<file path="config.mk">
export PLATFORM = ihp-sg13g2
export DESIGN_NAME = freq_meter
export DESIGN_NICKNAME = d
export VERILOG_FILES = /design/src/rtl/freq_meter_pkg.sv /design/src/rtl/edge_sync.sv /design/src/rtl/freq_meter.sv
export SDC_FILE = /design/constraint.sdc
export NUM_CORES = 1
export LEC_CHECK = 0
export ABC_AREA = 1
export BUFFER_PORTS_ARGS = -buffer_cell sg13g2_buf_4
export CAP_MARGIN = 0
export CORE_ASPECT_RATIO = 0.5
export CORE_MARGIN = 18
export CORE_UTILIZATION = 50
export CTS_CLUSTER_SIZE = 5
export DETAILED_ROUTE_END_ITERATION = 12
export PLACE_DENSITY = 0.74
export REMOVE_ABC_BUFFERS = 1
export SETUP_SLACK_MARGIN = 0.5
export SLEW_MARGIN = 20
export SYNTH_ARGS = -nofsm -noshare
export SYNTH_HDL_FRONTEND = slang
export SYNTH_SLANG_ARGS = --single-unit
</file>
<file path="constraint.sdc">
create_clock -name CLK -period 1.6 [get_ports CLK]
set_input_delay 0.48 -clock CLK [delete_from_list [all_inputs] [get_ports CLK]]
set_output_delay 0.48 -clock CLK [all_outputs]
set_load 0.02 [all_outputs]
</file>
<file path="src/rtl/freq_meter_pkg.sv">
// Shared constants for the frequency/period meter and its synchronizer.
package freq_meter_pkg;

    localparam int unsigned GATE_CYCLES_DEF = 1000;
    localparam int unsigned CNT_W_DEF       = 16;
    localparam int unsigned PER_W_DEF       = 16;

    localparam logic [0:0] IDLE = 1'b0;
    localparam logic [0:0] GATE = 1'b1;

endpackage

</file>
<file path="src/rtl/edge_sync.sv">
// Three-flop synchronizer for an asynchronous level, with a one-cycle pulse
// per sampled rising transition.
module edge_sync (
    input  logic CLK,
    input  logic RST,
    input  logic async_in,
    output logic rise_pulse
);

    logic r_s1;
    logic r_s2;
    logic r_s3;

    always_ff @(posedge CLK) begin
        if (RST) begin
            r_s1 <= 1'b0;
            r_s2 <= 1'b0;
            r_s3 <= 1'b0;
        end else begin
            r_s1 <= async_in;
            r_s2 <= r_s1;
            r_s3 <= r_s2;
        end
    end

    // r_s1 may be metastable; only r_s2/r_s3 feed logic.
    assign rise_pulse = r_s2 & ~r_s3;

endmodule

</file>
<file path="src/rtl/freq_meter.sv">
// Edge count per fixed gate window and CLK-cycle period between rising edges
// of a slow external signal.
module freq_meter
    import freq_meter_pkg::*;
#(
    parameter int unsigned GATE_CYCLES = GATE_CYCLES_DEF,
    parameter int unsigned CNT_W       = CNT_W_DEF,
    parameter int unsigned PER_W       = PER_W_DEF
) (
    input  logic             CLK,
    input  logic             RST,
    input  logic             en,
    input  logic             sig_in,
    output logic [CNT_W-1:0] freq_count,
    output logic             freq_valid,
    output logic             overflow,
    output logic [PER_W-1:0] period,
    output logic             period_valid
);

    localparam int unsigned      GW        = $clog2(GATE_CYCLES);
    localparam logic [GW-1:0]    GATE_LAST = GW'(GATE_CYCLES - 1);
    localparam logic [CNT_W-1:0] CNT_MAX   = '1;
    localparam logic [PER_W-1:0] PER_MAX   = '1;

    logic w_edge;

    edge_sync u_edge_sync (
        .CLK        (CLK),
        .RST        (RST),
        .async_in   (sig_in),
        .rise_pulse (w_edge)
    );

    logic [0:0]       r_state;
    logic [GW-1:0]    r_gate_cnt;
    logic [CNT_W-1:0] r_edge_cnt;
    logic [CNT_W:0]   w_edge_sum;
    logic [CNT_W-1:0] w_edge_sat;
    logic             w_sat_hit;

    // One extra bit so the carry out of the saturating add is visible.
    always_comb begin
        w_edge_sum = {1'b0, r_edge_cnt} + (CNT_W + 1)'(w_edge);
        w_sat_hit  = (w_edge_sum >= {1'b0, CNT_MAX});
        w_edge_sat = w_sat_hit ? CNT_MAX : w_edge_sum[CNT_W-1:0];
    end

    always_ff @(posedge CLK) begin
        if (RST) begin
            r_state    <= IDLE;
            r_gate_cnt <= '0;
            r_edge_cnt <= '0;
            freq_count <= '0;
            overflow   <= 1'b0;
            freq_valid <= 1'b0;
        end else begin
            freq_valid <= 1'b0;
            case (r_state)
                IDLE: begin
                    r_gate_cnt <= '0;
                    r_edge_cnt <= '0;
                    if (en) begin
                        r_state <= GATE;
                    end
                end
                GATE: begin
                    if (!en) begin
                        r_state    <= IDLE;
                        r_gate_cnt <= '0;
                        r_edge_cnt <= '0;
                    end else if (r_gate_cnt == GATE_LAST) begin
                        // Last-cycle edge is folded in here, never into the next window.
                        freq_count <= w_edge_sat;
                        overflow   <= w_sat_hit;
                        freq_valid <= 1'b1;
                        r_gate_cnt <= '0;
                        r_edge_cnt <= '0;
                    end else begin
                        r_gate_cnt <= r_gate_cnt + 1'b1;
                        r_edge_cnt <= w_edge_sat;
                    end
                end
                default: begin
                    r_state <= IDLE;
                end
            endcase
        end
    end

    logic [PER_W-1:0] r_per_cnt;
    logic             r_armed;

    always_ff @(posedge CLK) begin
        if (RST) begin
            r_per_cnt    <= '0;
            r_armed      <= 1'b0;
            period       <= '0;
            period_valid <= 1'b0;
        end else begin
            period_valid <= 1'b0;
            if (!en) begin
                r_per_cnt <= '0;
                r_armed   <= 1'b0;
            end else if (w_edge) begin
                // Restart at 1 so the next edge reads the true cycle distance.
                r_per_cnt <= PER_W'(1);
                r_armed   <= 1'b1;
                if (r_armed) begin
                    period       <= r_per_cnt;
                    period_valid <= 1'b1;
                end
            end else if (r_per_cnt != PER_MAX) begin
                r_per_cnt <= r_per_cnt + 1'b1;
            end
        end
    end

endmodule

</file>
Yosys cells after proc, flatten, opt, wreduce, memory -nomap -nowiden
Cells that the tools add are included.
W data, S select, Z words.
{"block": "totals", "romBits": 0, "n_memories": 0, "input_bits": 4, "latch_bits": 0, "elab_cells": 44, "ff_bits": 82, "ram_bits": 0}
{"block": "op_classes", "addsub": 3, "magnitude_cmp": 1, "muxes": 12, "reduce_logical": 7, "bitwise_logic": 5, "shift": 0, "n_eq_ne": 2, "mul": 0, "div": 0}
{"op": "$mux W16", "count": 3}
{"op": "$pmux W16 S2", "count": 1}
{"op": "$mux W10", "count": 2}
{"op": "$pmux W10 S2", "count": 1}
{"op": "$add A16 B1 Y17", "count": 1}
{"op": "$ge A17 B16 Y1 const B", "count": 1}
{"op": "$add A16 B1 Y16 const B", "count": 1}
{"op": "$ne A16 B16 Y1 const B", "count": 1}
{"op": "$add A10 B1 Y10 const B", "count": 1}
{"op": "$eq A10 B10 Y1 const B", "count": 1}
{"op": "$reduce_or A3 Y1", "count": 3}
{"op": "$reduce_and A3 Y1", "count": 2}
{"op": "$mux W1", "count": 5}
{"op": "$not A1 Y1", "count": 4}
{"op": "$reduce_bool A2 Y1", "count": 1}
{"op": "$reduce_or A2 Y1", "count": 1}
{"op": "$and A1 B1 Y1", "count": 1}

Longest topological paths before layout
Gate-level depths: netlist (run 1).
{"block": "depth", "ltp_word": 8, "ltp_mapped": 17, "depth_no_buf": 16}

By module
A second synthesis (run 1) with hierarchy kept.
{"block": "hier_totals", "cells_unflattened": 422, "area_unflattened_um2": 6918.3}
{"module": "freq_meter", "area_per_inst_um2": 6695.1, "instances": 1, "cells_per_inst": 411}
{"module": "edge_sync", "area_per_inst_um2": 223.2, "instances": 1, "cells_per_inst": 11}

Worst setup path after synthesis (run 1)
No wires, ideal clock.
{"block": "synth_path", "kind": "flip-flop to flip-flop", "startpoint": "reg r_edge_cnt[0]", "endpoint": "reg freq_count[9]", "n_path_buf": 1, "setup_slack_ns": -0.072, "path_stages_with_launch": 14, "synth_period_minus_slack_ns": 1.672, "setup_ns": 0.118, "arrival_time_ns": 1.554, "path_cell_list": "dfrbpq_1 > nand3_1 > nor3_2 > nand4_1 > nor3_2 > nand4_1 > nor2_2 > nand3_1 > nand2_1 > nand2_2 > buf_4 > nand2_2 > nor2b_2 > nor2b_2"}
{"block": "synth_via", "elab_chain_cells": 3}
{"element": "from (decl)", "line": "freq_meter.sv:37", "text": "logic [CNT_W-1:0] r_edge_cnt;"}
{"element": "from (signal assigned)", "line": "freq_meter.sv:81", "text": "r_edge_cnt <= w_edge_sat;"}
{"element": "$add A16 B1 Y17 (*)", "line": "freq_meter.sv:44", "text": "w_edge_sum = {1'b0, r_edge_cnt} + (CNT_W + 1)'(w_edge);"}
{"element": "$ge A17 B16 Y1", "line": "freq_meter.sv:45", "text": "w_sat_hit = (w_edge_sum >= {1'b0, CNT_MAX});"}
{"element": "$mux W16 (*)", "line": "freq_meter.sv:46", "text": "w_edge_sat = w_sat_hit ? CNT_MAX : w_edge_sum[CNT_W-1:0];"}
{"element": "to (signal assigned)", "line": "freq_meter.sv:74", "text": "freq_count <= w_edge_sat;"}
{"element": "to (decl)", "line": "freq_meter.sv:14", "text": "output logic [CNT_W-1:0] freq_count,"}
Every way passes the cells marked *; elsewhere a longest branch is shown, timed or not.
A chain may end at the register's enable or synchronous reset.

Worst setup path in the final report (run 1)
{"block": "layout_path", "startpoint": "reg u_edge_sync.r_s3", "endpoint": "reg freq_count[0]"}
{"block": "layout_via", "elab_chain_cells": 5}
{"element": "from (decl)", "line": "edge_sync.sv:12", "text": "logic r_s3;"}
{"element": "from (signal assigned)", "line": "edge_sync.sv:22", "text": "r_s3 <= r_s2;"}
{"element": "$not A1 Y1 (*)", "line": "edge_sync.sv:27", "text": "assign rise_pulse = r_s2 & ~r_s3;"}
{"element": "$and A1 B1 Y1 (*)", "line": "edge_sync.sv:27"}
{"element": "$add A16 B1 Y17 (*)", "line": "freq_meter.sv:44"}
{"element": "$ge A17 B16 Y1", "line": "freq_meter.sv:45"}
{"element": "$mux W16 (*)", "line": "freq_meter.sv:46"}
Marked as above.

==> results.py, run 1 <==
metrics = {
    "critical_path": {
        "cp-end-kind": "flop",
        "worst-path-buf-inv": 3,
        "path_common_cell": "nand2_2",
        "rr_worst_depth": 18,
        "r2r_start": "u_edge_sync.r_s3",
        "critPathKind": "flop to flop",
        "worstPathRequired_ns": 1.78,
        "crit_arrival_ns": 2.02,
        "critPathMaxFanout": 8,
        "path_delay_family": "simple AND/OR/NAND/NOR gates",
        "path_cells": "inv_2 > nand3_1 > buf_1 > buf_1 > nor2_2 > xnor2_1 > nor3_2 > nand2_1 > nor2_2 > nand2_1 > nor2_1 > nor2b_2 > nand2_2 > nand2_2 > nand2_2 > nand2_2 > nor2b_1 > nor2b_1",
        "crit_slowest_cell": "dfrbpq_2",
        "cp-start-kind": "flop",
        "worstSetupStartpoint": "u_edge_sync.r_s3",
        "ff2ff_setup_slack_ns": -0.24,
        "rr_endpoint": "freq_count[0]",
        "max_stage_delay_ns": 0.19,
    },
    "pwr": {
        "finalPower_uw": 5120,
        "irDropWorstVdd_mv": 7.26,
        "p_leak_uw": 0.262,
        "powerDensity_nw_per_um2": 473,
    },
    "yosys": {
        "netlist-cell-type-count": 25,
        "synth.ff_latch_count": 82,
        "avgSynthCellArea_sq_um": 16.3,
        "syn_inst": 427,
        "syn_area_sq_um": 6950,
        "yosysWarnings": 1,
        "synth_flop_cell": "dfrbpq_1",
        "seq_area_frac_synth_pct": 57.8,
    },
    "cells_and_area": {
        "nFillCells": 419,
        "nets": 680,
        "diodes": 0,
        "instances_no_fill": 688,
        "synthToLayoutAreaGrowth_pct": 55.7,
        "layout-drive-gt1-share_pct": 34.9,
    },
    "timing": {
        "fmax_mhz": 543,
        "skew_ns": 0.0104,
        "finalCritPeriodShare_pct": 115,
        "setup_viol": 33,
        "period_minus_slack_ns": 1.84,
        "drv_slew": 0,
        "slew_headroom_pct": 90.2,
        "final.setup.worst_slack_ns": -0.240,
        "worstMarginPinSlew_ns": 0.246,
        "hold_violations": 0,
        "finalSetupTns_ns": -5.78,
        "rsz0062_at_grt": "yes",
        "drv_fanout": 1,
    },
    "detailed_routing": {
        "drt-pass1-iter-count": 5,
        "num_vias": 3653,
        "drc": 0,
        "dr_wl_metal4_um": 830,
        "drt_wl_total_um": 15200,
        "detail-route-antenna-nets": 0,
        "viasPerCell": 5.31,
        "drtIter0Drc": 188,
        "drt-metal2-wl_um": 8970,
        "wl_per_cell_um": 22.1,
        "wl_metal3_um": 5410,
        "highest_layer": "Metal5",
    },
    "global_route": {
        "antenna_found_initial": 0,
        "grt_start_max_net_pins": 17,
        "grt_pass1_vias": 3397,
        "track_usage_pct": 7.54,
        "grt_pass1_wl_um": 21100,
        "grt-ovfl-total": 0,
    },
    "min_path": {
        "holdCritStartpoint": "u_edge_sync.r_s1",
        "hp-class": "flop to flop",
        "min_delay_path_depth": 1,
        "min_to": "u_edge_sync.r_s2",
    },
    "clock_tree": {
        "cts_tree": "done",
        "hold_buffers": 0,
        "cts_buffers": 17,
        "clk_pin_slew_ns": 0.03,
        "clkLatencyLatePin_ns": 0.30,
        "cts_sinks": 82,
        "root_buffer": "buf_8",
        "cts-htree-levels": 4,
        "cts_buffer_depth": 2,
    },
    "floorplanning": {
        "core_sq_um": 13200,
        "die-width_um": 203,
        "ios": 39,
        "die_area_sq_um": 24200,
        "die_h_um": 119,
        "tap-cell-count": 0,
        "start_util_pct": 52.7,
        "fp-row-count": 21,
    },
    "placed_design": {
        "post-place-cells": 583,
        "dp_hpwl_um": 8360,
        "place.gp.congestion": 0.458,
        "preCtsSetupSlack_ns": -0.0798,
        "port_buffers": 38,
    },
    "outcome": {
        "status": "finished with violations",
        "violations": "fanout limit, setup timing",
    },
    "run": {
        "cap_violations": 0,
    },
}
[power breakdown]
group / switching [uW] / internal [uW] / total [uW]
clock network: 700 / 1520 / 2220
logic: 67.2 / 36.4 / 104
registers: 3.29 / 2790 / 2790
[layout by cell type (no fill, tap or decap), types with 2 or more instances in the layout]
master    count
nand2_1      17
a21oi_1      38
inv_2        12
o21ai_1      20
tiehi        82
nand2b_1      3
buf_2        19
nand3_1      17
inv_4         2
buf_1        82
buf_4        15
nor3_2       23
a21o_1        8
nor2_1       19
buf_16       17
dfrbpq_2     36
xor2_1        4
nor2_2       19
buf_8        46
nor4_2        2
nor4_1        2
a21oi_2      14
inv_1        70
xnor2_1      11
nor2b_1      19
nor2b_2      13
dfrbpq_1     46
nand2_2      21
nor3_1        3
nand4_1       4
[area by class of cell]
| class | count | area [sq um] | share of cell area [%] |
|---|---|---|---|
| Clock buffer | 17 | 749 | 6.92 |
| Clock inverter | 14 | 76.2 | 0.704 |
| Inverter | 70 | 414 | 3.82 |
| Multi-Input combinational cell | 261 | 2820 | 26.0 |
| Sequential cell | 82 | 4080 | 37.7 |
| Tie cell | 82 | 595 | 5.50 |
| Timing Repair Buffer | 162 | 2090 | 19.3 |
[state kept, by name, summed over array words and instances, names as in the netlist, 10 cells and up]
register / flops
r_edge_cnt: 16
freq_count: 16
r_gate_cnt: 10
r_per_cnt: 16
period: 16
[logic make-up (layout without fill, tap and decap cells)]
family                 Yosys count  in the layout  synth area share, %
buffers and inverters           83            263                 7.05
XOR/XNOR                        15             15                 3.13
AND/OR/NAND/NOR                166            166                 21.1
flip-flops                      82             82                 57.8
AO/OA/AOI/OAI                   80             80                 10.9
other                            1             82                0.104
[worst max-delay path by stage]
stage                           to  slack, ns  depth (start not counted)
CTS                  freq_count[4]      -0.10                         14
floorplan            freq_count[0]      -0.22                         12
detailed placement  freq_count[13]      -0.08                         18
finish               freq_count[0]      -0.24                         18
global route         freq_count[8]      -0.43                         17
global placement    freq_count[13]     -0.007                         18
[Yosys cell counts (7+ instances only)]
cell	number	share of area (%)
o21ai_1	20	2.6
a21oi_1	52	6.8
nor2b_1	22	2.9
inv_1	70	5.5
nor3_1	24	3.1
xnor2_1	11	2.3
nand2_1	31	3.2
nor2_1	37	3.9
nand3_1	17	2.2
a21o_1	8	1.5
buf_1	11	1.1
nor2b_2	10	1.8
nand2_2	7	1.1
dfrbpq_1	82	58
[routing by layer]
layer,track usage (%),vias up
Metal5,0,-
Metal4,0.0573,4
Metal3,10.5,152
Metal2,21.2,1638
Metal1,-,1859
[through the flow]
| step | utilization [%] | cell area [sq um] | hold slack (ns) |
|---|---|---|---|
| after floorplan | - | 7430 | 0.243 |
| after global placement | 63.7 | 8400 | 0.260 |
| after detailed placement | 63.7 | 8400 | 0.264 |
| after CTS | 75.9 | 10000 | 0.267 |
| after global routing | 82.1 | 10800 | 0.287 |
| final | 82.1 | 10800 | 0.267 |
[what timing repair did]
| item | 4_1_cts | 5_1_grt |
|---|---|---|
| gates resized for setup | 94 | 113 |
| pin swaps | 23 | 30 |
| setup endpoints to repair | 69 | 98 |
| setup buffers | 49 | 25 |
| hold endpoints to repair | 0 | 0 |
No activity file was read; power rests on OpenSTA's default activity.
==> run 2, diff against run 1 <==
--- a/config.mk
+++ b/config.mk
@@ -8,7 +8,7 @@
 export ABC_AREA = 1
 export BUFFER_PORTS_ARGS = -buffer_cell sg13g2_buf_4
 export CAP_MARGIN = 0
-export CORE_ASPECT_RATIO = 0.5
+export CORE_ASPECT_RATIO = 1.25
 export CORE_MARGIN = 18
 export CORE_UTILIZATION = 50
 export CTS_CLUSTER_SIZE = 5
==> results.py, run 2 (same netlist as run 1, synthesis figures left out) <==
metrics = {
    "clock_tree": {
        "cts_buffers": 17,
        "root_buffer": "buf_4",
        "cts_tree": "done",
        "cts_buffer_depth": 2,
        "cts-htree-levels": 4,
        "clk_pin_slew_ns": 0.04,
        "cts_sinks": 82,
        "hold_buffers": 0,
        "clkLatencyLatePin_ns": 0.33,
    },
    "detailed_routing": {
        "drtIter0Drc": 248,
        "drt-pass1-iter-count": 4,
        "drt_wl_total_um": 13200,
        "wl_per_cell_um": 19.3,
        "viasPerCell": 5.10,
        "num_vias": 3507,
        "drc": 0,
        "drt-metal2-wl_um": 7450,
        "detail-route-antenna-nets": 0,
        "wl_metal3_um": 4780,
        "dr_wl_metal4_um": 924,
    },
    "pwr": {
        "powerDensity_nw_per_um2": 411,
        "irDropWorstVdd_mv": 5.77,
        "p_leak_uw": 0.294,
    },
    "critical_path": {
        "endpoint": "freq_count[9]",
        "worstSetupStartpoint": "u_edge_sync.r_s3",
        "critPathKind": "flop to flop",
        "crit_arrival_ns": 1.95,
        "rr_worst_depth": 16,
        "worstPathRequired_ns": 1.81,
        "rr_endpoint": "freq_count[9]",
        "critPathMaxFanout": 6,
        "cp-end-kind": "flop",
        "ff2ff_setup_slack_ns": -0.14,
        "cp-start-kind": "flop",
        "r2r_start": "u_edge_sync.r_s3",
    },
    "timing": {
        "hold_ws_ns": 0.264,
        "final.setup.worst_slack_ns": -0.137,
        "setup_viol": 29,
        "period_minus_slack_ns": 1.74,
        "finalSetupTns_ns": -2.81,
        "drv_slew": 0,
        "worstMarginPinSlew_ns": 0.361,
        "fmax_mhz": 576,
        "rsz0062_at_grt": "yes",
        "finalCritPeriodShare_pct": 109,
        "drv_fanout": 1,
        "hold_violations": 0,
        "slew_headroom_pct": 85.6,
        "skew_ns": 0.00408,
    },
    "global_route": {
        "grt-ovfl-total": 0,
        "grt_pass1_wl_um": 20200,
        "antenna_found_initial": 0,
        "grt_start_max_net_pins": 17,
        "track_usage_pct": 7.47,
        "grt_pass1_vias": 3351,
    },
    "cells_and_area": {
        "fin_util_pct": 75.5,
        "nets": 679,
        "instances_no_fill": 687,
        "synthToLayoutAreaGrowth_pct": 46.6,
        "mostFrequentLayoutCell": "buf_1",
        "diodes": 0,
        "layout_common_cells": "buf_1 (97), tiehi (82), inv_1 (72), buf_8 (56), dfrbpq_2 (43)",
        "layout-drive-gt1-share_pct": 31.1,
    },
    "floorplanning": {
        "die-width_um": 141,
        "core_sq_um": 13500,
        "start_util_pct": 51.5,
        "die_area_sq_um": 23700,
        "tap-cell-count": 0,
        "ios": 39,
        "die_h_um": 168,
        "fp-row-count": 34,
    },
    "outcome": {
        "status": "finished with violations",
        "violations": "fanout limit, setup timing",
    },
    "placed_design": {
        "port_buffers": 38,
        "place.gp.congestion": 0.472,
        "dp_hpwl_um": 8590,
        "post-place-cells": 581,
    },
    "run": {
        "cap_violations": 0,
    },
    "min_path": {
        "hp-class": "flop to flop",
    },
}
==> run 2: cell types whose count changed in the layout (fill, tap and decap cells not counted), moves of 4 or more <==
cell and change:
a21oi_2 -4, dfrbpq_1 -7, nor3_1 +6, buf_4 -7
dfrbpq_2 +7, buf_8 +10, a21oi_1 +4, buf_16 -17
nor3_2 -6, buf_1 +15
==> run 2: per-stage QoR <==
step	power (uW)	instance area, sq um	setup slack (ns)
after floorplan	2850	7430	-0.222
after global placement	2880	8370	0.0335
after detailed placement	2880	8370	-0.0120
after CTS	4210	9680	-0.0166
after global routing	4320	10200	-0.236
final	4190	10200	-0.137
==> run 2: final cells by class <==
cell class	instances	area (sq um)
Timing Repair Buffer	161	1900
Clock inverter	14	76.2
Clock buffer	17	392
Inverter	70	406
Fill cell	554	3310
Multi-Input combinational cell	261	2730
Sequential cell	82	4100
Tie cell	82	595
==> run 2: worst min path at each step <==
stage | from | to | slack, ns | cells after the start
6_report | r_gate_cnt[0] | r_gate_cnt[0] | 0.26 | 1
3_3_place_gp | u_edge_sync.r_s1 | u_edge_sync.r_s2 | 0.26 | 1
4_1_cts | u_edge_sync.r_s1 | u_edge_sync.r_s2 | 0.27 | 1
2_1_floorplan | u_edge_sync.r_s1 | u_edge_sync.r_s2 | 0.24 | 1
3_5_place_dp | u_edge_sync.r_s1 | u_edge_sync.r_s2 | 0.26 | 1
5_1_grt | r_gate_cnt[0] | r_gate_cnt[0] | 0.27 | 1
==> run 2: what timing repair did <==
action,in CTS,in global routing
setup endpoints to repair,96,104
pin swaps,8,25
setup buffers,34,41
gates resized for setup,123,50
==> run 2: power breakdown <==
part           internal [uW]  total [uW]  switching, uW
Sequential              2790        2790           3.20
Clock                    779        1320            544
Combinational           22.8        81.3           58.3
Total                   3590        4190            605
==> run 2: worst max-delay path, cell delays in order (launching register included) <==
cell      delay (ns)
dfrbpq_2        0.19
inv_2           0.03
nand3_1         0.09
nor3_2          0.11
nand4_1         0.17
buf_1           0.15
nor4_1          0.14
nand4_1         0.18
nand2_1         0.09
nand2_2         0.06
nand2_2         0.04
nand2_2         0.09
buf_8           0.10
buf_8           0.08
nand2_2         0.03
nor2b_2         0.03
nor2b_2         0.05
==> run 2: routing by layer <==
layer	global-route usage, %	vias to the layer above	share of wire, %
Metal5	0	-	0.54
Metal1	-	1860	-
Metal4	0.404	7	7.0
Metal2	20.3	1493	56
Metal3	10.3	147	36
==> run 3, diff against run 2 <==
==> constraint.sdc (replaced) <==
create_clock -name CLK -period 1.6 [get_ports CLK]
set_input_delay 0.32 -clock CLK [delete_from_list [all_inputs] [get_ports CLK]]
set_output_delay 0.32 -clock CLK [all_outputs]
set_load 0.02 [all_outputs]
==> results.py, run 3 (same netlist as run 1, synthesis figures left out) <==
metrics = {
    "timing": {
        "slew_headroom_pct": 83.9,
        "worstMarginPinSlew_ns": 0.405,
        "drv_fanout": 1,
        "fmax_mhz": 581,
        "drv_slew": 0,
        "skew_ns": 0.00354,
        "rsz0062_at_grt": "yes",
        "setup_viol": 32,
        "final.setup.worst_slack_ns": -0.122,
        "finalCritPeriodShare_pct": 108,
        "hold_violations": 0,
        "period_minus_slack_ns": 1.72,
    },
    "cells_and_area": {
        "synthToLayoutAreaGrowth_pct": 38.2,
        "layout_common_cells": "tiehi (82), dfrbpq_1 (74), inv_1 (69), buf_1 (65), buf_4 (44)",
        "nets": 647,
        "layout-drive-gt1-share_pct": 28.5,
        "fin_util_pct": 71.1,
        "diodes": 0,
        "mostFrequentLayoutCell": "tiehi",
    },
    "floorplanning": {
        "tap-cell-count": 0,
        "fp-row-count": 34,
        "die_h_um": 168,
        "start_util_pct": 51.5,
        "die_area_sq_um": 23700,
        "die-width_um": 141,
        "core_sq_um": 13500,
        "ios": 39,
    },
    "clock_tree": {
        "hold_buffers": 0,
        "cts_sinks": 82,
        "cts_buffers": 17,
        "clk_pin_slew_ns": 0.04,
        "cts-htree-levels": 4,
        "root_buffer": "buf_4",
        "clkLatencyLatePin_ns": 0.33,
        "cts_buffer_depth": 2,
        "cts_tree": "done",
    },
    "global_route": {
        "grt_pass1_vias": 3288,
        "grt_pass1_wl_um": 19500,
        "antenna_found_initial": 0,
        "grt_start_max_net_pins": 17,
        "track_usage_pct": 7.18,
        "grt-ovfl-total": 0,
    },
    "critical_path": {
        "worstSetupStartpoint": "u_edge_sync.r_s3",
        "critPathKind": "flop to flop",
        "r2r_start": "u_edge_sync.r_s3",
        "worstPathRequired_ns": 1.81,
        "crit_slowest_cell": "nand4_1",
        "crit_arrival_ns": 1.93,
        "critPathMaxFanout": 8,
        "cp-start-kind": "flop",
        "path_cells": "inv_1 > nand3_1 > nor3_2 > nand4_1 > buf_1 > buf_1 > nor4_2 > nand4_1 > nand2_1 > nand2_1 > nand2_1 > nand2_2 > buf_4 > buf_8 > a21oi_1",
        "path_common_cell": "nand2_1",
        "cp-end-kind": "flop",
        "worst-path-buf-inv": 5,
        "path_delay_family": "simple AND/OR/NAND/NOR gates",
        "max_stage_delay_ns": 0.22,
    },
    "detailed_routing": {
        "wl_per_cell_um": 18.7,
        "dr_wl_metal4_um": 685,
        "num_vias": 3265,
        "drt_wl_total_um": 12300,
        "viasPerCell": 4.98,
        "drt-metal2-wl_um": 6920,
        "drt-pass1-iter-count": 4,
        "drtIter0Drc": 222,
        "drc": 0,
        "detail-route-antenna-nets": 0,
        "wl_metal3_um": 4630,
    },
    "min_path": {
        "holdCritStartpoint": "sig_in",
        "hp-class": "input pin to flop",
    },
    "pwr": {
        "irDropWorstVdd_mv": 4.94,
        "finalPower_uw": 4190,
        "powerDensity_nw_per_um2": 436,
        "p_leak_uw": 0.303,
    },
    "placed_design": {
        "place.gp.congestion": 0.478,
        "dp_hpwl_um": 8580,
        "port_buffers": 38,
    },
    "run": {
        "cap_violations": 0,
    },
    "outcome": {
        "violations": "fanout limit, setup timing",
        "status": "finished with violations",
    },
}
## run 3: changes by cell type in the layout (fill, tap and decap cells not counted), moves of 2 or more
cell / previous run / this run
buf_1: 97 / 65
buf_4: 8 / 44
buf_8: 56 / 20
dfrbpq_1: 39 / 74
dfrbpq_2: 43 / 8
inv_1: 72 / 69
inv_2: 11 / 14
nor2b_1: 20 / 18
nor2b_2: 12 / 14
nor3_1: 9 / 7
nor3_2: 17 / 19
## run 3: through the flow
| step | cells | worst slack (ns) | cell area, sq um | setup TNS, ns | hold slack (ns) |
|---|---|---|---|---|---|
| after floorplan | 495 | -0.222 | 7430 | -4.68 | 0.243 |
| after detailed placement | 575 | -0.0598 | 8340 | -0.599 | 0.258 |
| after CTS | 632 | -0.0125 | 9170 | -0.0369 | 0.123 |
| final | 655 | -0.122 | 9610 | -2.91 | 0.133 |
| after global placement | 575 | 0.00276 | 8340 | 0 | 0.253 |
| after global routing | 655 | -0.304 | 9610 | -8.52 | 0.102 |
## run 3: path summary, 6_finish.rpt
check	cells after the start	slack [ns]	end
worst min-delay path	2	0.13	u_edge_sync.r_s1
worst max-delay path	15	-0.12	r_edge_cnt[12]
worst max register to register	15	-0.12	r_edge_cnt[12]
worst min register to register	1	0.27	u_edge_sync.r_s2
## run 3: layout make-up
cell class / count / area (sq um)
inverter: 70 / 412
clock inverter: 14 / 76.2
multi-input combinational: 261 / 2760
clock buffer: 17 / 392
tie: 82 / 595
timing repair buffer: 129 / 1340
fill: 629 / 3900
sequential: 82 / 4030
## run 3: report_power, final
group	internal [uW]	switching (uW)	total (uW)
registers	2780	3.03	2780
clock network	780	549	1330
logic	21.4	57.1	78.6
## run 3: layer usage
metal	track usage (%)	vias up	share of wire [%]
Metal5	0	-	0.11
Metal4	0.154	2	5.6
Metal3	10.2	88	38
Metal2	19.3	1377	57
Metal1	-	1798	-
## run 3: timing repair
| item | in CTS | in global routing |
|---|---|---|
| setup buffers | 26 | 23 |
| pin swaps | 8 | 23 |
| setup endpoints to repair | 69 | 65 |
| resized for setup | 40 | 65 |
| gates cloned | 0 | 0 |
